The PDK used here is IHP SG13G2 with a modified .lib file: the timing, capacitance and power values were changed, while the .lef, .gds and wire RC files are unchanged. All results below are for the modified .lib, and differ from what the original PDK gives.

[src/rtl/udcount_mc.sv]
// udcount_mc: NCH independent WIDTH-bit up/down counters behind one active-low
// chip-select register bus, with per-channel limits and wrap/stop/bounce modes.
module udcount_mc #(
  parameter int WIDTH = 8,
  parameter int NCH   = 4,
  parameter int CHW   = (NCH > 1) ? $clog2(NCH) : 1
) (
  input  logic                 clk,
  input  logic                 rst,
  input  logic                 start,
  input  logic [CHW+1:0]       a,
  input  logic                 ncs,
  input  logic                 nwr,
  input  logic                 nrd,
  input  logic [WIDTH-1:0]     din,
  output logic [WIDTH-1:0]     dout,
  output logic                 err,
  output logic [NCH-1:0]       ec,
  output logic [NCH-1:0]       dir,
  output logic [NCH*WIDTH-1:0] count
);

  localparam int             NSLOT       = 1 << CHW;
  localparam logic [CHW:0]   NCH_L       = (CHW+1)'(NCH);
  localparam logic [1:0]     REG_CTRL    = 2'd0;
  localparam logic [1:0]     REG_LOAD    = 2'd1;
  localparam logic [1:0]     REG_LIMIT   = 2'd2;
  localparam logic [1:0]     REG_COUNT   = 2'd3;
  localparam logic [1:0]     MODE_WRAP   = 2'b00;
  localparam logic [1:0]     MODE_STOP   = 2'b01;
  localparam logic [1:0]     MODE_BOUNCE = 2'b10;
  localparam logic [1:0]     MODE_BAD    = 2'b11;
  localparam logic [WIDTH-1:0] ZERO_W    = {WIDTH{1'b0}};
  localparam logic [WIDTH-1:0] ONES_W    = {WIDTH{1'b1}};
  localparam logic [WIDTH-1:0] ONE_W     = {{(WIDTH-1){1'b0}}, 1'b1};

  logic [WIDTH-1:0] count_r [NCH];
  logic [WIDTH-1:0] load_r  [NCH];
  logic [WIDTH-1:0] limit_r [NCH];
  logic [1:0]       mode_r  [NCH];
  logic [NCH-1:0]   en_r, cdir_r, edir_r, ec_r;
  logic [WIDTH-1:0] dout_r;
  logic             err_r;

  logic [WIDTH-1:0] count_s [NCH];
  logic [WIDTH-1:0] load_s  [NCH];
  logic [WIDTH-1:0] limit_s [NCH];
  logic [1:0]       mode_s  [NCH];
  logic [NCH-1:0]   en_s, cdir_s, edir_s, ec_s;

  logic             wr_s, rd_s, both_s, ch_ok_s, illegal_s, wr_ok_s, rd_ok_s;
  logic [CHW-1:0]   ch_s;
  logic [1:0]       rsel_s;
  logic [WIDTH-1:0] slot_s [NSLOT];
  logic [WIDTH-1:0] rdata_s;

  // Bus strobe decode and illegal-access classification
  always_comb begin
    wr_s      = ~ncs & ~nwr & nrd;
    rd_s      = ~ncs & nwr & ~nrd;
    both_s    = ~ncs & ~nwr & ~nrd;
    ch_s      = a[CHW+1:2];
    rsel_s    = a[1:0];
    ch_ok_s   = ({1'b0, ch_s} < NCH_L);
    illegal_s = both_s
              | ((wr_s | rd_s) & ~ch_ok_s)
              | (wr_s & (rsel_s == REG_COUNT))
              | (wr_s & (rsel_s == REG_CTRL) & (din[3:2] == MODE_BAD));
    wr_ok_s   = wr_s & ~illegal_s;
    rd_ok_s   = rd_s & ~illegal_s;
  end

  // Read-data mux; slots beyond NCH stay zero so an out-of-range index is harmless
  always_comb begin
    for (int i = 0; i < NSLOT; i++) begin
      slot_s[i] = ZERO_W;
    end
    for (int i = 0; i < NCH; i++) begin
      case (rsel_s)
        REG_CTRL:  slot_s[i] = {{(WIDTH-4){1'b0}}, mode_r[i], cdir_r[i], en_r[i]};
        REG_LOAD:  slot_s[i] = load_r[i];
        REG_LIMIT: slot_s[i] = limit_r[i];
        REG_COUNT: slot_s[i] = count_r[i];
        default:   slot_s[i] = ZERO_W;
      endcase
    end
    rdata_s = rd_ok_s ? slot_s[ch_s] : ZERO_W;
  end

  // Per-channel next state: register writes, load command and one counting step
  always_comb begin
    logic             sel_v, ctrl_wr_v, en_v, edir_v, moved_v;
    logic [1:0]       mode_v;
    logic [WIDTH-1:0] term_v, up_v, dn_v;
    for (int i = 0; i < NCH; i++) begin
      sel_v      = wr_ok_s && (ch_s == CHW'(i));
      ctrl_wr_v  = sel_v && (rsel_s == REG_CTRL);
      // A CTRL write is seen by the step of the same edge
      en_v       = ctrl_wr_v ? din[0]   : en_r[i];
      edir_v     = ctrl_wr_v ? din[1]   : edir_r[i];
      mode_v     = ctrl_wr_v ? din[3:2] : mode_r[i];
      en_s[i]    = en_v;
      mode_s[i]  = mode_v;
      cdir_s[i]  = ctrl_wr_v ? din[1] : cdir_r[i];
      load_s[i]  = (sel_v && (rsel_s == REG_LOAD))  ? din : load_r[i];
      limit_s[i] = (sel_v && (rsel_s == REG_LIMIT)) ? din : limit_r[i];
      term_v     = edir_v ? limit_r[i] : ZERO_W;
      up_v       = count_r[i] + ONE_W;
      dn_v       = count_r[i] - ONE_W;
      count_s[i] = count_r[i];
      edir_s[i]  = edir_v;
      moved_v    = 1'b0;
      if (ctrl_wr_v && din[4]) begin
        count_s[i] = load_r[i];
      end else if (start && en_v) begin
        moved_v = 1'b1;
        case (mode_v)
          MODE_WRAP: begin
            if (count_r[i] == term_v) begin
              count_s[i] = edir_v ? ZERO_W : limit_r[i];
            end else begin
              count_s[i] = edir_v ? up_v : dn_v;
            end
          end
          MODE_STOP: begin
            if (count_r[i] == term_v) begin
              count_s[i] = count_r[i];
              moved_v    = 1'b0;
            end else begin
              count_s[i] = edir_v ? up_v : dn_v;
            end
          end
          MODE_BOUNCE: begin
            // Sitting on the terminal without having stepped onto it: turn around now
            if (count_r[i] == term_v) begin
              count_s[i] = edir_v ? dn_v : up_v;
              edir_s[i]  = ~edir_v;
              moved_v    = 1'b0;
            end else begin
              count_s[i] = edir_v ? up_v : dn_v;
              edir_s[i]  = ((edir_v ? up_v : dn_v) == term_v) ? ~edir_v : edir_v;
            end
          end
          default: begin
            count_s[i] = count_r[i];
            moved_v    = 1'b0;
          end
        endcase
      end else begin
        count_s[i] = count_r[i];
      end
      ec_s[i] = moved_v && (count_s[i] == term_v);
    end
  end

  // State and output registers
  always_ff @(posedge clk or negedge rst) begin
    if (!rst) begin
      for (int i = 0; i < NCH; i++) begin
        count_r[i] <= ZERO_W;
        load_r[i]  <= ZERO_W;
        limit_r[i] <= ONES_W;
        mode_r[i]  <= MODE_WRAP;
      end
      en_r   <= {NCH{1'b0}};
      cdir_r <= {NCH{1'b0}};
      edir_r <= {NCH{1'b0}};
      ec_r   <= {NCH{1'b0}};
      dout_r <= ZERO_W;
      err_r  <= 1'b0;
    end else begin
      for (int i = 0; i < NCH; i++) begin
        count_r[i] <= count_s[i];
        load_r[i]  <= load_s[i];
        limit_r[i] <= limit_s[i];
        mode_r[i]  <= mode_s[i];
      end
      en_r   <= en_s;
      cdir_r <= cdir_s;
      edir_r <= edir_s;
      ec_r   <= ec_s;
      dout_r <= rdata_s;
      err_r  <= illegal_s;
    end
  end

  assign dout = dout_r;
  assign err  = err_r;
  assign ec   = ec_r;
  assign dir  = edir_r;

  for (genvar g = 0; g < NCH; g++) begin : g_flat
    assign count[g*WIDTH +: WIDTH] = count_r[g];
  end

endmodule
[config.mk]
export PLATFORM = ihp-sg13g2
export DESIGN_NAME = udcount_mc
export DESIGN_NICKNAME = d
export VERILOG_FILES = /design/src/rtl/udcount_mc.sv
export SDC_FILE = /design/constraint.sdc
export NUM_CORES = 1
export LEC_CHECK = 0
export BUFFER_PORTS_ARGS = -buffer_cell sg13g2_buf_2
export CAP_MARGIN = 20
export CORE_MARGIN = 22
export CORE_UTILIZATION = 42
export DETAILED_ROUTE_END_ITERATION = 7
export LIB_FILES = /design/modified/sg13g2_stdcell_typ_1p20V_25C.lib
export PLACE_DENSITY_LB_ADDON = 0.1
export RECOVER_POWER = 25
export SETUP_SLACK_MARGIN = 0.5
export SKIP_CTS_REPAIR_TIMING = 1
export SLEW_MARGIN = 0
export SYNTH_ARGS = -nofsm -noshare
export SYNTH_HDL_FRONTEND = slang
export SYNTH_SLANG_ARGS = --single-unit
[constraint.sdc]
create_clock -name clk -period 2.7 [get_ports clk]
set_input_delay 0.27 -clock clk [delete_from_list [all_inputs] [get_ports clk]]
set_output_delay 0.27 -clock clk [all_outputs]
set_load 0.02 [all_outputs]
[ihp-sg13g2_excerpts/config.mk]
# From ihp-sg13g2/config.mk (excerpt)
# The design's config.mk overrides what is set with ?=.
export DONT_USE_CELLS += \
sg13g2_lgcp_1 \
sg13g2_sighold \
sg13g2_slgcp_1 \
sg13g2_dfrbp_2
export MIN_ROUTING_LAYER    ?= Metal2
export MAX_ROUTING_LAYER    ?= Metal5
[ihp-sg13g2_excerpts/tech.lef]
# From ihp-sg13g2/lef/sg13g2_tech.lef (excerpt)
LAYER Metal2
  TYPE ROUTING ;
  DIRECTION VERTICAL ;
  PITCH 0.48 ;
  WIDTH 0.20 ;
END Metal2
LAYER Metal3
  TYPE ROUTING ;
  DIRECTION HORIZONTAL ;
  PITCH 0.42 ;
  WIDTH 0.20 ;
END Metal3
LAYER Metal4
  TYPE ROUTING ;
  DIRECTION VERTICAL ;
  PITCH 0.48 ;
  WIDTH 0.20 ;
END Metal4
LAYER Metal5
  TYPE ROUTING ;
  DIRECTION HORIZONTAL ;
  PITCH 0.42 ;
  WIDTH 0.20 ;
END Metal5
# From ihp-sg13g2/lef/sg13g2_stdcell.lef (excerpt)
SITE CoreSite
  CLASS CORE ;
  SIZE 0.48 BY 3.78 ;
END CoreSite
[ihp-sg13g2_excerpts/setRC.tcl]
# From ihp-sg13g2/setRC.tcl (excerpt)
# Resistance in kohm and capacitance in pF, per um of wire. Final timing uses extracted values instead.
set_layer_rc -layer Metal2 -resistance 2.53519E-03 -capacitance 1.69121E-04
set_layer_rc -layer Metal3 -resistance 1.54329E-03 -capacitance 1.82832E-04
set_layer_rc -layer Metal4 -resistance 6.31424E-04 -capacitance 1.66454E-04
set_layer_rc -layer Metal5 -resistance 6.84051E-04 -capacitance 8.57431E-05
set_wire_rc -signal -resistance 2.07259E-03 -capacitance 1.73072E-04
set_wire_rc -clock -resistance 2.48603E-03 -capacitance 1.44812E-04
[ihp-sg13g2_excerpts/modified/cells.lib]
/* Modified .lib (not the original IHP SG13G2 values) */
/* Excerpt of the modified library that the flow read. Cells: for some kinds of gate, the type with
   the most instances after synthesis. Some cells of the worst setup path after layout are included.
   Some of that path's arcs have their delay table, with only the index points near the path's slews
   and loads. Of an arc's conditions, only those that set its delay on the path are kept. Further
   tables are examples, with their first few index points only. Everything else is left out. */
/* /design/modified/sg13g2_stdcell_typ_1p20V_25C.lib (modified) */
library (sg13g2_stdcell_typ_1p20V_25C) {
  delay_model : table_lookup;
  capacitive_load_unit (1,pf);
  leakage_power_unit : "1pW";
  time_unit : "1ns";
  voltage_unit : "1V";
  nom_voltage : 1.2;
  power_lut_template (POWER_7x7ds1) {
    variable_1 : input_transition_time;
    variable_2 : total_output_net_capacitance;
  }
  lu_table_template (TIMING_DELAY_7x7ds1) {
    variable_1 : input_net_transition;
    variable_2 : total_output_net_capacitance;
  }
  power_lut_template (passive_POWER_7x1ds1) {
    variable_1 : input_transition_time;
  }
  cell (sg13g2_a21o_1) {
    area : 12.7008;
    pin (X) {
      direction : "output";
      function : "((A1*A2)+B1)";
      max_capacitance : 0.3;
      timing () {
        related_pin : "A2";
        timing_sense : positive_unate;
        timing_type : combinational;
        when : "!B1";
        cell_rise (TIMING_DELAY_7x7ds1) {
          index_1 ("0.0186, 0.0966, 0.174");
          index_2 ("0.001, 0.0234");
          values ( \
            "0.0601305, 0.110247", \
            "0.0837168, 0.134135", \
            "0.100941, 0.152137" \
          );
        }
      }
    }
    pin (A1) {
      direction : "input";
      capacitance : 0.00288063;
      rise_capacitance : 0.00287258;
      fall_capacitance : 0.0028887;
    }
    pin (A2) {
      direction : "input";
      capacitance : 0.00297578;
      rise_capacitance : 0.00302247;
      fall_capacitance : 0.00292908;
    }
    pin (B1) {
      direction : "input";
      capacitance : 0.00278953;
      rise_capacitance : 0.00285772;
      fall_capacitance : 0.00272135;
    }
  }
  cell (sg13g2_a21oi_1) {
    area : 9.072;
    cell_leakage_power : 93.8711;
    pin (Y) {
      direction : "output";
      function : "!((A1*A2)+B1)";
      max_capacitance : 0.3;
    }
    pin (A1) {
      direction : "input";
      capacitance : 0.00319476;
      rise_capacitance : 0.00316508;
      fall_capacitance : 0.00322444;
    }
    pin (A2) {
      direction : "input";
      capacitance : 0.00323246;
      rise_capacitance : 0.00328157;
      fall_capacitance : 0.00318335;
    }
    pin (B1) {
      direction : "input";
      capacitance : 0.00305099;
      rise_capacitance : 0.00312573;
      fall_capacitance : 0.00297626;
    }
  }
  cell (sg13g2_and2_1) {
    area : 9.072;
    cell_leakage_power : 125.225;
    pin (X) {
      direction : "output";
      function : "(A*B)";
      max_capacitance : 0.3;
    }
    pin (A) {
      direction : "input";
      capacitance : 0.00249171;
      rise_capacitance : 0.00249348;
      fall_capacitance : 0.00248993;
    }
    pin (B) {
      direction : "input";
      capacitance : 0.0024854;
      rise_capacitance : 0.00253771;
      fall_capacitance : 0.00243309;
    }
  }
  cell (sg13g2_and4_1) {
    area : 14.5152;
    pin (X) {
      direction : "output";
      function : "(A*B*C*D)";
      max_capacitance : 0.3;
      timing () {
        related_pin : "B";
        timing_sense : positive_unate;
        timing_type : combinational;
        cell_rise (TIMING_DELAY_7x7ds1) {
          index_1 ("0.0186, 0.0966, 0.174");
          index_2 ("0.001, 0.0234");
          values ( \
            "0.14672, 0.242417", \
            "0.180603, 0.276627", \
            "0.207644, 0.305348" \
          );
        }
      }
    }
    pin (A) {
      direction : "input";
      capacitance : 0.00232237;
      rise_capacitance : 0.00230927;
      fall_capacitance : 0.00233548;
    }
    pin (B) {
      direction : "input";
      capacitance : 0.00244587;
      rise_capacitance : 0.00247965;
      fall_capacitance : 0.00241208;
    }
    pin (C) {
      direction : "input";
      capacitance : 0.00244137;
      rise_capacitance : 0.00248427;
      fall_capacitance : 0.00239846;
    }
    pin (D) {
      direction : "input";
      capacitance : 0.00244917;
      rise_capacitance : 0.00250132;
      fall_capacitance : 0.002397;
    }
  }
  cell (sg13g2_buf_1) {
    area : 7.2576;
    cell_leakage_power : 138.999;
    pin (X) {
      direction : "output";
      function : "A";
      max_capacitance : 0.3;
    }
    pin (A) {
      direction : "input";
      capacitance : 0.00233129;
      rise_capacitance : 0.00236151;
      fall_capacitance : 0.00230107;
    }
  }
  cell (sg13g2_buf_8) {
    area : 23.5872;
    pin (X) {
      direction : "output";
      function : "A";
      max_capacitance : 2.4;
      timing () {
        related_pin : "A";
        timing_sense : positive_unate;
        timing_type : combinational;
        cell_fall (TIMING_DELAY_7x7ds1) {
          index_1 ("0.0186, 0.0966");
          index_2 ("0.001, 0.1872");
          values ( \
            "0.0554759, 0.113154", \
            "0.0881742, 0.146917" \
          );
        }
      }
    }
    pin (A) {
      direction : "input";
      capacitance : 0.00882275;
      rise_capacitance : 0.00897012;
      fall_capacitance : 0.0086754;
    }
  }
  cell (sg13g2_dfrbpq_1) {
    area : 48.9888;
    cell_leakage_power : 495.201;
    pin (Q) {
      direction : "output";
      function : "IQ";
      max_capacitance : 0.3;
      timing () {
        related_pin : "CLK";
        timing_sense : non_unate;
        timing_type : rising_edge;
        cell_rise (TIMING_DELAY_7x7ds1) {
          index_1 ("0.0186, 0.0966, 0.174");
          index_2 ("0.001, 0.0234, 0.039");
          values ( \
            "0.157875, 0.223772, 0.267521", \
            "0.195822, 0.262299, 0.306165", \
            "0.221748, 0.288102, 0.331958" \
          );
        }
      }
    }
    pin (CLK) {
      direction : "input";
      capacitance : 0.00318513;
      rise_capacitance : 0.00341475;
      fall_capacitance : 0.00291724;
      internal_power () {
        rise_power (passive_POWER_7x1ds1) {
          index_1 ("0.0186, 0.0966");
          values ( \
            "0.0079537, 0.00767556" \
          );
        }
      }
    }
    pin (D) {
      direction : "input";
      capacitance : 0.00163256;
      rise_capacitance : 0.00162096;
      fall_capacitance : 0.00164418;
    }
    pin (RESET_B) {
      direction : "input";
      capacitance : 0.00584966;
      rise_capacitance : 0.00586108;
      fall_capacitance : 0.00584014;
    }
    ff (IQ,IQN) {
      clear : "RESET_B'";
      clocked_on : "CLK";
      next_state : "D";
    }
  }
  cell (sg13g2_inv_1) {
    area : 5.4432;
    cell_leakage_power : 84.4243;
    pin (Y) {
      direction : "output";
      function : "!(A)";
      max_capacitance : 0.3;
      timing () {
        related_pin : "A";
        timing_sense : negative_unate;
        timing_type : combinational;
        cell_rise (TIMING_DELAY_7x7ds1) {
          index_1 ("0.0186, 0.0966, 0.174");
          index_2 ("0.001, 0.0234");
          values ( \
            "0.0152179, 0.0628237", \
            "0.0294767, 0.0942605", \
            "0.0365999, 0.119162" \
          );
        }
      }
    }
    pin (A) {
      direction : "input";
      capacitance : 0.00346961;
      rise_capacitance : 0.00353223;
      fall_capacitance : 0.00340701;
    }
  }
  cell (sg13g2_mux2_1) {
    area : 18.144;
    cell_leakage_power : 194.608;
    pin (X) {
      direction : "output";
      function : "(!S*A0)+(S*A1)";
      max_capacitance : 0.3;
      timing () {
        related_pin : "A0";
        timing_sense : positive_unate;
        timing_type : combinational;
        cell_fall (TIMING_DELAY_7x7ds1) {
          index_1 ("0.0186, 0.0966");
          index_2 ("0.001, 0.0234");
          values ( \
            "0.0981573, 0.173332", \
            "0.130071, 0.206347" \
          );
        }
      }
      internal_power () {
        related_pin : "S";
        rise_power (POWER_7x7ds1) {
          index_1 ("0.0186, 0.0966, 0.174");
          index_2 ("0.001, 0.0234, 0.039");
          values ( \
            "0.00962138, 0.0100248, 0.010054", \
            "0.00952456, 0.00990753, 0.00996944", \
            "0.00949148, 0.00979941, 0.00986471" \
          );
        }
      }
    }
    pin (A0) {
      direction : "input";
      capacitance : 0.0035591;
      rise_capacitance : 0.00361345;
      fall_capacitance : 0.00350474;
    }
    pin (A1) {
      direction : "input";
      capacitance : 0.0036923;
      rise_capacitance : 0.00374643;
      fall_capacitance : 0.00363817;
    }
    pin (S) {
      direction : "input";
      capacitance : 0.0064644;
      rise_capacitance : 0.00652364;
      fall_capacitance : 0.00640516;
    }
  }
  cell (sg13g2_nand2_1) {
    area : 7.2576;
    cell_leakage_power : 94.2449;
    pin (Y) {
      direction : "output";
      function : "!(A*B)";
      max_capacitance : 0.3;
      timing () {
        related_pin : "B";
        timing_sense : negative_unate;
        timing_type : combinational;
        cell_fall (TIMING_DELAY_7x7ds1) {
          index_1 ("0.0966, 0.174, 0.3294, 0.6408");
          index_2 ("0.001, 0.0234, 0.039");
          values ( \
            "0.0728272, 0.201373, 0.280024", \
            "0.0902449, 0.239558, 0.322082", \
            "0.112646, 0.302055, 0.394907", \
            "0.142404, 0.3993, 0.513676" \
          );
        }
      }
    }
    pin (A) {
      direction : "input";
      capacitance : 0.0031168;
      rise_capacitance : 0.00316185;
      fall_capacitance : 0.00307176;
    }
    pin (B) {
      direction : "input";
      capacitance : 0.00321637;
      rise_capacitance : 0.00334371;
      fall_capacitance : 0.00308902;
    }
  }
  cell (sg13g2_nor2_1) {
    area : 7.2576;
    cell_leakage_power : 65.5096;
    pin (Y) {
      direction : "output";
      function : "!(A+B)";
      max_capacitance : 0.3;
    }
    pin (A) {
      direction : "input";
      capacitance : 0.00343597;
      rise_capacitance : 0.00340376;
      fall_capacitance : 0.00346817;
    }
    pin (B) {
      direction : "input";
      capacitance : 0.00329854;
      rise_capacitance : 0.00338183;
      fall_capacitance : 0.00321523;
    }
  }
  cell (sg13g2_nor4_2) {
    area : 21.7728;
    pin (Y) {
      direction : "output";
      function : "!(A+B+C+D)";
      max_capacitance : 0.6;
      timing () {
        related_pin : "A";
        timing_sense : negative_unate;
        timing_type : combinational;
        cell_rise (TIMING_DELAY_7x7ds1) {
          index_1 ("0.0186, 0.0966");
          index_2 ("0.001, 0.0468, 0.078");
          values ( \
            "0.0945234, 0.328197, 0.48492", \
            "0.116161, 0.350302, 0.507588" \
          );
        }
      }
    }
    pin (A) {
      direction : "input";
      capacitance : 0.00650753;
      rise_capacitance : 0.00643236;
      fall_capacitance : 0.0065827;
    }
    pin (B) {
      direction : "input";
      capacitance : 0.00646039;
      rise_capacitance : 0.00644079;
      fall_capacitance : 0.00647998;
    }
    pin (C) {
      direction : "input";
      capacitance : 0.00640943;
      rise_capacitance : 0.00644117;
      fall_capacitance : 0.00637769;
    }
    pin (D) {
      direction : "input";
      capacitance : 0.00625339;
      rise_capacitance : 0.00646211;
      fall_capacitance : 0.00604466;
    }
  }
  cell (sg13g2_o21ai_1) {
    area : 9.072;
    cell_leakage_power : 130.439;
    pin (Y) {
      direction : "output";
      function : "!((A1+A2)*B1)";
      max_capacitance : 0.3;
      timing () {
        related_pin : "A1";
        timing_sense : negative_unate;
        timing_type : combinational;
        cell_rise (TIMING_DELAY_7x7ds1) {
          index_1 ("0.0186, 0.0966");
          index_2 ("0.001, 0.0234, 0.039");
          values ( \
            "0.0775361, 0.259407, 0.383941", \
            "0.110604, 0.296997, 0.42186" \
          );
        }
      }
      internal_power () {
        related_pin : "B1";
        rise_power (POWER_7x7ds1) {
          index_1 ("0.0186, 0.0966, 0.174");
          index_2 ("0.001, 0.0234, 0.039");
          values ( \
            "0.00172614, 0.00224959, 0.00224182", \
            "0.00156982, 0.00200902, 0.00204874", \
            "0.00172095, 0.00186158, 0.00200056" \
          );
        }
      }
    }
    pin (A1) {
      direction : "input";
      capacitance : 0.00451788;
      rise_capacitance : 0.004642;
      fall_capacitance : 0.00439375;
    }
    pin (A2) {
      direction : "input";
      capacitance : 0.0044764;
      rise_capacitance : 0.0047269;
      fall_capacitance : 0.0042259;
    }
    pin (B1) {
      direction : "input";
      capacitance : 0.0043009;
      rise_capacitance : 0.00442149;
      fall_capacitance : 0.00418032;
    }
  }
  cell (sg13g2_or2_1) {
    area : 9.072;
    cell_leakage_power : 113.746;
    pin (X) {
      direction : "output";
      function : "(A+B)";
      max_capacitance : 0.3;
      timing () {
        related_pin : "A";
        timing_sense : positive_unate;
        timing_type : combinational;
        cell_rise (TIMING_DELAY_7x7ds1) {
          index_1 ("0.0186, 0.0966");
          index_2 ("0.001, 0.0234");
          values ( \
            "0.043966, 0.095426", \
            "0.0729537, 0.124822" \
          );
        }
      }
    }
    pin (A) {
      direction : "input";
      capacitance : 0.00345625;
      rise_capacitance : 0.00344302;
      fall_capacitance : 0.00346947;
    }
    pin (B) {
      direction : "input";
      capacitance : 0.00321597;
      rise_capacitance : 0.00328854;
      fall_capacitance : 0.00314338;
    }
  }
  cell (sg13g2_xnor2_1) {
    area : 14.5152;
    cell_leakage_power : 223.982;
    pin (Y) {
      direction : "output";
      function : "!(A^B)";
      max_capacitance : 0.3;
      timing () {
        related_pin : "B";
        timing_sense : non_unate;
        timing_type : combinational;
        cell_rise (TIMING_DELAY_7x7ds1) {
          index_1 ("0.0186, 0.0966");
          index_2 ("0.001, 0.0234");
          values ( \
            "0.0551538, 0.210846", \
            "0.0882637, 0.252981" \
          );
        }
      }
    }
    pin (A) {
      direction : "input";
      capacitance : 0.00652128;
      rise_capacitance : 0.00655978;
      fall_capacitance : 0.00648278;
    }
    pin (B) {
      direction : "input";
      capacitance : 0.00590244;
      rise_capacitance : 0.00592715;
      fall_capacitance : 0.00587773;
    }
  }
}
# results with the modified .lib
# Yosys cells after proc, flatten, opt, wreduce, memory -nomap -nowiden
# Index checks and enable logic that the tools add are counted.
[totals]
inputBits = 18
output_inout_bits = 49
register_bits = 129
[op_classes]
n_reduce_logical = 38
order_cmp = 1
n_addsub = 8
bitwise_logic = 21
eq_ne = 27
mux = 96
[ops]
columns = ["cell", "count"]
rows = [
  ["$mux 8", 39],
  ["$pmux 8 s4", 4],
  ["$eq 8x8->1", 12],
  ["$pmux 8 s3", 4],
  ["$mux 1", 40],
  ["$add 8x1->8 const B", 4],
  ["$sub 8x1->8 const B", 4],
  ["$logic_and 1x1->1", 28],
  ["$eq 2x2->1 const B", 9],
  ["$bmux 8 s2", 1],
  ["$eq 2x1->1 const B", 6],
  ["$logic_not 2->1", 6],
  ["$and 1x1->1", 10],
  ["$mux 2", 4],
  ["$not 1->1", 8],
  ["$pmux 1 s2", 4],
  ["$reduce_or 2->1", 4],
  ["$ge 3x3->1 const B", 1],
  ["$not 2->3", 1],
  ["$or 1x1->1", 2],
]

# Depth between registers and ports, before layout
[logic_depth]
word_depth = 19
depth_mapped = 20

# Least setup slack after synthesis
# No wires, ideal clock.
[synth_path]
kind = "input -> register"
start = "input a[0]"
end = "register ec_r[0], in the netlist ec[0]"
t_required_ns = 2.568
slack_ns = 0.277
cell_stages = 19
path_buffers = 7
arrival_ns = 2.290
cell_sequence = "buf_4 -> nor4_2 -> nand4_1 -> buf_4 -> buf_16 -> mux2_1 -> buf_8 -> mux2_1 -> a22oi_1 -> and3_1 -> buf_4 -> buf_16 -> a21oi_1 -> o21ai_1 -> buf_4 -> nand4_1 -> and3_1 -> or4_1 -> nor4_2"
[synth_rtl]
columns = ["item", "line", "source"]
rows = [
  ["start, declared", "11", "input logic [CHW+1:0] a,"],
  ["end signal, assigned", "168", "ec_r <= {NCH{1'b0}};"],
  ["end signal, assigned", "181", "ec_r <= ec_s;"],
  ["end, declared", "41", "logic [NCH-1:0] en_r, cdir_r, edir_r, ec_r;"],
]

# Worst setup path after layout
[layout_path]
start = "input a[0]"
end = "register ec_r[2], in the netlist ec[2]"
[layout_between]
elab_chain_len = 17
elab_cells_between_ends = 37
classes_between = "eq/ne (5); mux (17); bitwise (7); reduce/logical (8)"
[layout_rtl]
columns = ["item", "line", "source"]
rows = [
  ["$eq 2x2->1 / $logic_not 2->1 (equally long branches)", "67, 68, 97", ""],
  ["$and 1x1->1 (on tied branches)", "67, 68", ""],
  ["$or 1x1->1 / $and 1x1->1 (equally long branches)", "67, 68", ""],
  ["$or 1x1->1", "68", "| (wr_s & (rsel_s == REG_CTRL) & (din[3:2] == MODE_BAD));"],
  ["$not 1->1", "69", "wr_ok_s = wr_s & ~illegal_s;"],
  ["$and 1x1->1", "69", ""],
  ["$logic_and 1x1->1", "96", "sel_v = wr_ok_s && (ch_s == CHW'(i));"],
  ["$logic_and 1x1->1 *", "97", "ctrl_wr_v = sel_v && (rsel_s == REG_CTRL);"],
  ["[... 2 more ...]", "-", ""],
  ["$eq 8x8->1", "119, 126, 135", ""],
  ["$mux 8 (on tied branches)", "135, 119, 126", ""],
  ["$pmux 8 s3", "117", "case (mode_v)"],
  ["$mux 8", "115", "end else if (start && en_v) begin"],
  ["$mux 8", "113", "if (ctrl_wr_v && din[4]) begin"],
  ["$eq 8x8->1", "152", "ec_s[i] = moved_v && (count_s[i] == term_v);"],
  ["$logic_and 1x1->1 *", "152", ""],
  ["via ec_s[2]", "49", "logic [NCH-1:0] en_s, cdir_s, edir_s, ec_s;"],
]
# Mark *: on every way through the listed nets, which the timed path passes. The rest lies on a longest branch.
# A chain may end at the register's enable or synchronous reset.

# Use of the excerpt's cells after synthesis
[synth_cell_usage]
columns = ["cell", "count", "total_area_um2"]
rows = [
  ["buf_1", 169, 1226.5],
  ["nand2_1", 148, 1074.1],
  ["nor2_1", 146, 1059.6],
  ["mux2_1", 137, 2485.7],
  ["o21ai_1", 136, 1233.8],
  ["dfrbpq_1", 129, 6319.6],
  ["a21oi_1", 97, 880.0],
  ["inv_1", 96, 522.5],
  ["xnor2_1", 61, 885.4],
  ["and2_1", 36, 326.6],
  ["or2_1", 24, 217.7],
  ["a21o_1", 11, 139.7],
  ["buf_8", 7, 165.1],
  ["and4_1", 7, 101.6],
  ["nor4_2", 5, 108.9],
  ["types not in the excerpt (21)", 479, 5907.6],
  ["total", 1688, 22654.5],
]

# Worst setup path after layout, arc by arc
# Extracted parasitics: loads include the wires, and delays are computed at the effective capacitance, not at the whole load.
[layout_path_start]
kind = "input -> register"
input_arrival_ns = 0.2700
[layout_arcs]
columns = ["cell", "pins", "edges", "wire_delay_in_ns", "input_slew_ns", "fanout", "load_cap_pF", "cell_delay_ns", "out_arrival_ns"]
rows = [
  ["buf_8", "A -> X", "fall -> fall", 0.0005, 0.0010, 3, 0.0158, 0.0526, 0.3231],
  ["nor4_2", "A -> Y", "fall -> rise", 0.0002, 0.0182, 5, 0.0223, 0.2028, 0.5260],
  ["nand4_1", "B -> Y", "rise -> fall", 0.0003, 0.2014, 1, 0.0037, 0.1766, 0.7028],
  ["buf_2", "A -> X", "fall -> fall", 0.0000, 0.1230, 5, 0.0293, 0.1269, 0.8298],
  ["mux2_2", "S -> X", "fall -> rise", 0.0006, 0.0518, 4, 0.0352, 0.2014, 1.0318],
  ["buf_8", "A -> X", "rise -> rise", 0.0010, 0.0928, 8, 0.0399, 0.0940, 1.1268],
  ["buf_2", "A -> X", "rise -> rise", 0.0013, 0.0309, 4, 0.0292, 0.0924, 1.2205],
  ["mux2_1", "S -> X", "rise -> fall", 0.0004, 0.0605, 1, 0.0063, 0.1738, 1.3947],
  ["xnor2_1", "B -> Y", "fall -> rise", 0.0000, 0.0442, 2, 0.0144, 0.1612, 1.5559],
  ["nand2_1", "B -> Y", "rise -> fall", 0.0002, 0.1846, 1, 0.0052, 0.1201, 1.6763],
  ["mux2_1", "A0 -> X", "fall -> fall", 0.0000, 0.0721, 2, 0.0080, 0.1437, 1.8200],
  ["buf_1", "A -> X", "fall -> fall", 0.0000, 0.0493, 1, 0.0077, 0.0723, 1.8924],
  ["o21ai_1", "A1 -> Y", "fall -> rise", 0.0001, 0.0295, 1, 0.0033, 0.1008, 1.9933],
  ["and4_1", "B -> X", "rise -> rise", 0.0000, 0.0891, 2, 0.0085, 0.2096, 2.2029],
  ["a21o_1", "A2 -> X", "rise -> rise", 0.0001, 0.0670, 1, 0.0048, 0.0832, 2.2862],
  ["a22oi_1", "B1 -> Y", "rise -> fall", 0.0000, 0.0272, 1, 0.0060, 0.0449, 2.3311],
  ["nor4_1", "C -> Y", "fall -> rise", 0.0001, 0.0713, 1, 0.0026, 0.1130, 2.4442],
]
[layout_capture]
arrival_ns = 2.4443
t_required_ns = 2.8911
slack_ns = 0.4469

# results with the modified .lib
==> metrics.csv <==
stage;metric;value;unit
status;status;complete, but fails checks;
timing;Finish-stage setup viols;0;
logic_synthesis;#FFs+latches synth;129;
routing;DR pass1 iterations;5;
global_routing;antenna violations before repair;0;
power_and_ir_drop;sequential power share;25.8;%
power_and_ir_drop;Logic pwr share;49.0;%
logic_synthesis;Mapped Nets;1706;
timing;Worst-Margin Slew;0.434;ns
final_layout;Sequential Area;0.00633;mm²
timing;Fmax;444;MHz
clock_tree;clk sinks;129;
floorplan;Die H;276;µm
clock_tree;Clock Latency Late Sink;0.34;ns
global_routing;global-route wire length before repair;93.2;mm
routing;final WL;62.9;mm
critical_path;CP Class;input port to flip-flop;
floorplan;io pins;67;
final_layout;commonest non-fill, non-tap cell in the layout;buf_1;
global_routing;largest net degree at the start of global routing;17;
logic_synthesis;Synth Instances;1688;
routing;routed wl Metal4;2.95;mm
logic_synthesis;Synth top area share;27.9;%
final_layout;leading cell types in the layout, fill and taps excluded;buf_1 (227), nor2_1 (142), nand2_1 (140);
logic_synthesis;dominant cells by area after synthesis;dfrbpq_1 (28%), mux2_1 (11%), o21ai_1 (5.4%);
floorplan;area of the core;0.0535;mm²
timing;Relative slew margins;82.7;%
critical_path;critical path peak fanout;8;
placement;DP Area;0.0230;mm²
routing;Vias per Instance;6.91;
logic_synthesis;most common flop cell mapped by yosys;dfrbpq_1;
final_layout;area of the multi-input gates;0.0139;mm²
power_and_ir_drop;pwr dens;399;mW/mm²
final_layout;share of layout cells above drive strength 1;12.0;%
routing;wl on Metal2;31.0;mm
timing;final setup margin;0.447;ns
logic_synthesis;Yosys warnings;1;
job;max-cap violations;0;
clock_tree;H-Tree Level Count;5;
global_routing;vias in the first global route;12700;
final_layout;cell area after layout;0.0253;mm²
floorplan;Die Area;0.0763;mm²
global_routing;All-Layer GR Usage;10.6;%
placement;pre-CTS setup slack;-0.0415;ns
final_layout;Syn-to-layout area delta;11.8;%
timing;RSZ-0062 raised after global routing;true;
power_and_ir_drop;VDD IR-drop max;0.00649;V
final_layout;Final Net Count;1887;
timing;Setup Skew;0.0152;ns
clock_tree;clock buffer count from CTS;49;
timing;Final period util;83.4;%
power_and_ir_drop;Switching Power;0.00405;W
power_and_ir_drop;Int Power;0.00605;W
floorplan;Starting Density;42.4;%
status;failing checks;fanout limit;
routing;WL/cell;33.7;µm
power_and_ir_drop;leak pwr;1410;nW
logic_synthesis;Seq/Total Area, Yosys;27.9;%
worst_hold_path;Worst Hold Class;input port to flip-flop;
clock_tree;clk root buf;buf_8;
critical_path;Arr. time, crit path;2.44;ns
logic_synthesis;Mapped Area;0.0227;mm²
floorplan;Rows;61;
routing;Routed Antenna Nets;0;
timing;Final Max Slew Viols;0;
routing;1st-iter DRT viols;702;
critical_path;Startpoint Class;input port;
power_and_ir_drop;switching part of the total;40.1;%
critical_path;crit end category;flip-flop;
clock_tree;CTS Buffer Depth;3;
final_layout;# fillers;3328;
clock_tree;CTS tree;done;
global_routing;GRT overflow;0;
routing;WL Metal3;29.0;mm
critical_path;r2r setup slk;0.52;ns
logic_synthesis;number of distinct library cells after synthesis;36;
timing;Min Hold Slack;0.141;ns
placement;port bufs;66;
critical_path;CP required;2.89;ns
timing;max-fanout violation count;1;
routing;drt drc;0;
power_and_ir_drop;Clk pwr share;25.1;%
timing;min Tclk post-route;2.25;ns
final_layout;n_diodes;0;
timing;Hold Fails Final Rpt;0;
floorplan;Die X;276;µm
placement;hpwl dp;49.9;mm
clock_tree;clock slew at reported path FFs;0.03;ns
logic_synthesis;area leader, netlist;dfrbpq_1;
logic_synthesis;syn_area_per_cell;13.4;µm²
routing;vias;12900;
floorplan;Tap Cells;0;
placement;GPL Wtd Cong;0.513;
[cell type report]
cell class	count	share of cell area [%]
multi-input combinational	1235	54.8
timing repair buffer	357	12.1
inverter	97	2.09
clock inverter	1	0.0215
clock buffer	49	5.94
sequential	129	25.0
[power groups by stage]
stage / clock network, W / registers (W) / logic [W]
floorplan: 0 / 0.00246 / 0.00363
global placement: 0 / 0.00262 / 0.00467
detailed placement: 0 / 0.00261 / 0.00466
CTS: 0.00254 / 0.00260 / 0.00468
global route: 0.00265 / 0.00266 / 0.00536
finish: 0.00254 / 0.00261 / 0.00495
[cell usage after synthesis (24+ instances only)]
| cell type | number |
|---|---|
| and2_1 | 36 |
| inv_1 | 96 |
| buf_2 | 27 |
| a21oi_1 | 97 |
| nand3_1 | 66 |
| o21ai_1 | 136 |
| xnor2_1 | 61 |
| mux4_1 | 24 |
| buf_1 | 169 |
| nor2b_1 | 27 |
| or2_1 | 24 |
| a221oi_1 | 34 |
| nand2_1 | 148 |
| dfrbpq_1 | 129 |
| nor3_1 | 70 |
| nor2_1 | 146 |
| nand4_1 | 28 |
| nand2b_1 | 35 |
| a22oi_1 | 50 |
| mux2_1 | 137 |
[through the flow]
step	utilization (%)	total power, W	TNS, ns	instances
after global routing	47.4	0.0107	0	1868
after CTS	45.9	0.00983	0	1809
final	47.4	0.0101	0	1868
after global placement	43.1	0.00728	0	1759
after detailed placement	43.1	0.00727	-0.0674	1759
after floorplan	-	0.00609	0	1688
[critical path, stage by stage]
cell	delay, ns
buf_8	0.05
nor4_2	0.20
nand4_1	0.18
buf_2	0.13
mux2_2	0.20
buf_8	0.09
buf_2	0.09
mux2_1	0.17
xnor2_1	0.16
nand2_1	0.12
mux2_1	0.14
buf_1	0.07
o21ai_1	0.10
and4_1	0.21
a21o_1	0.08
a22oi_1	0.04
nor4_1	0.11
[logic make-up (layout without fill, tap and decap cells)]
logic type                Yosys count  count (layout)  share of synthesized area [%]
DFF                               129             129                           27.9
AOI/OAI and AO/OA                 328             328                           14.5
and+or+nand+nor                   668             668                           26.2
muxes                             161             161                           15.0
xor gates and xnor gates           78              78                           5.00
buffers and inverters             324             504                           11.4
[per-layer routing]
layer   track usage, %  share of wire, %
Metal2            25.7                49
Metal3            17.5                46
Metal4          0.0622               4.7
Metal5               0             0.076
[flip-flops by register name, indices dropped and copies added (netlist names)]
register  cells
cdir_r        4
mode_r        8
dout          8
limit_r      32
count        32
load_r       32
dir           4
en_r          4
ec            4
err           1
[final timing paths]
check	start	endpoint	cells after the start
worst max-delay path	a[0]	ec[2]	17
worst min-delay path	din[4]	limit_r[28]	2
worst max register to register	count[9]	dir[1]	13
worst min register to register	limit_r[5]	limit_r[5]	2
max in group asynchronous	rst	count[11]	4
min in group asynchronous	rst	count[24]	1
(Power assumes the default switching activity.)
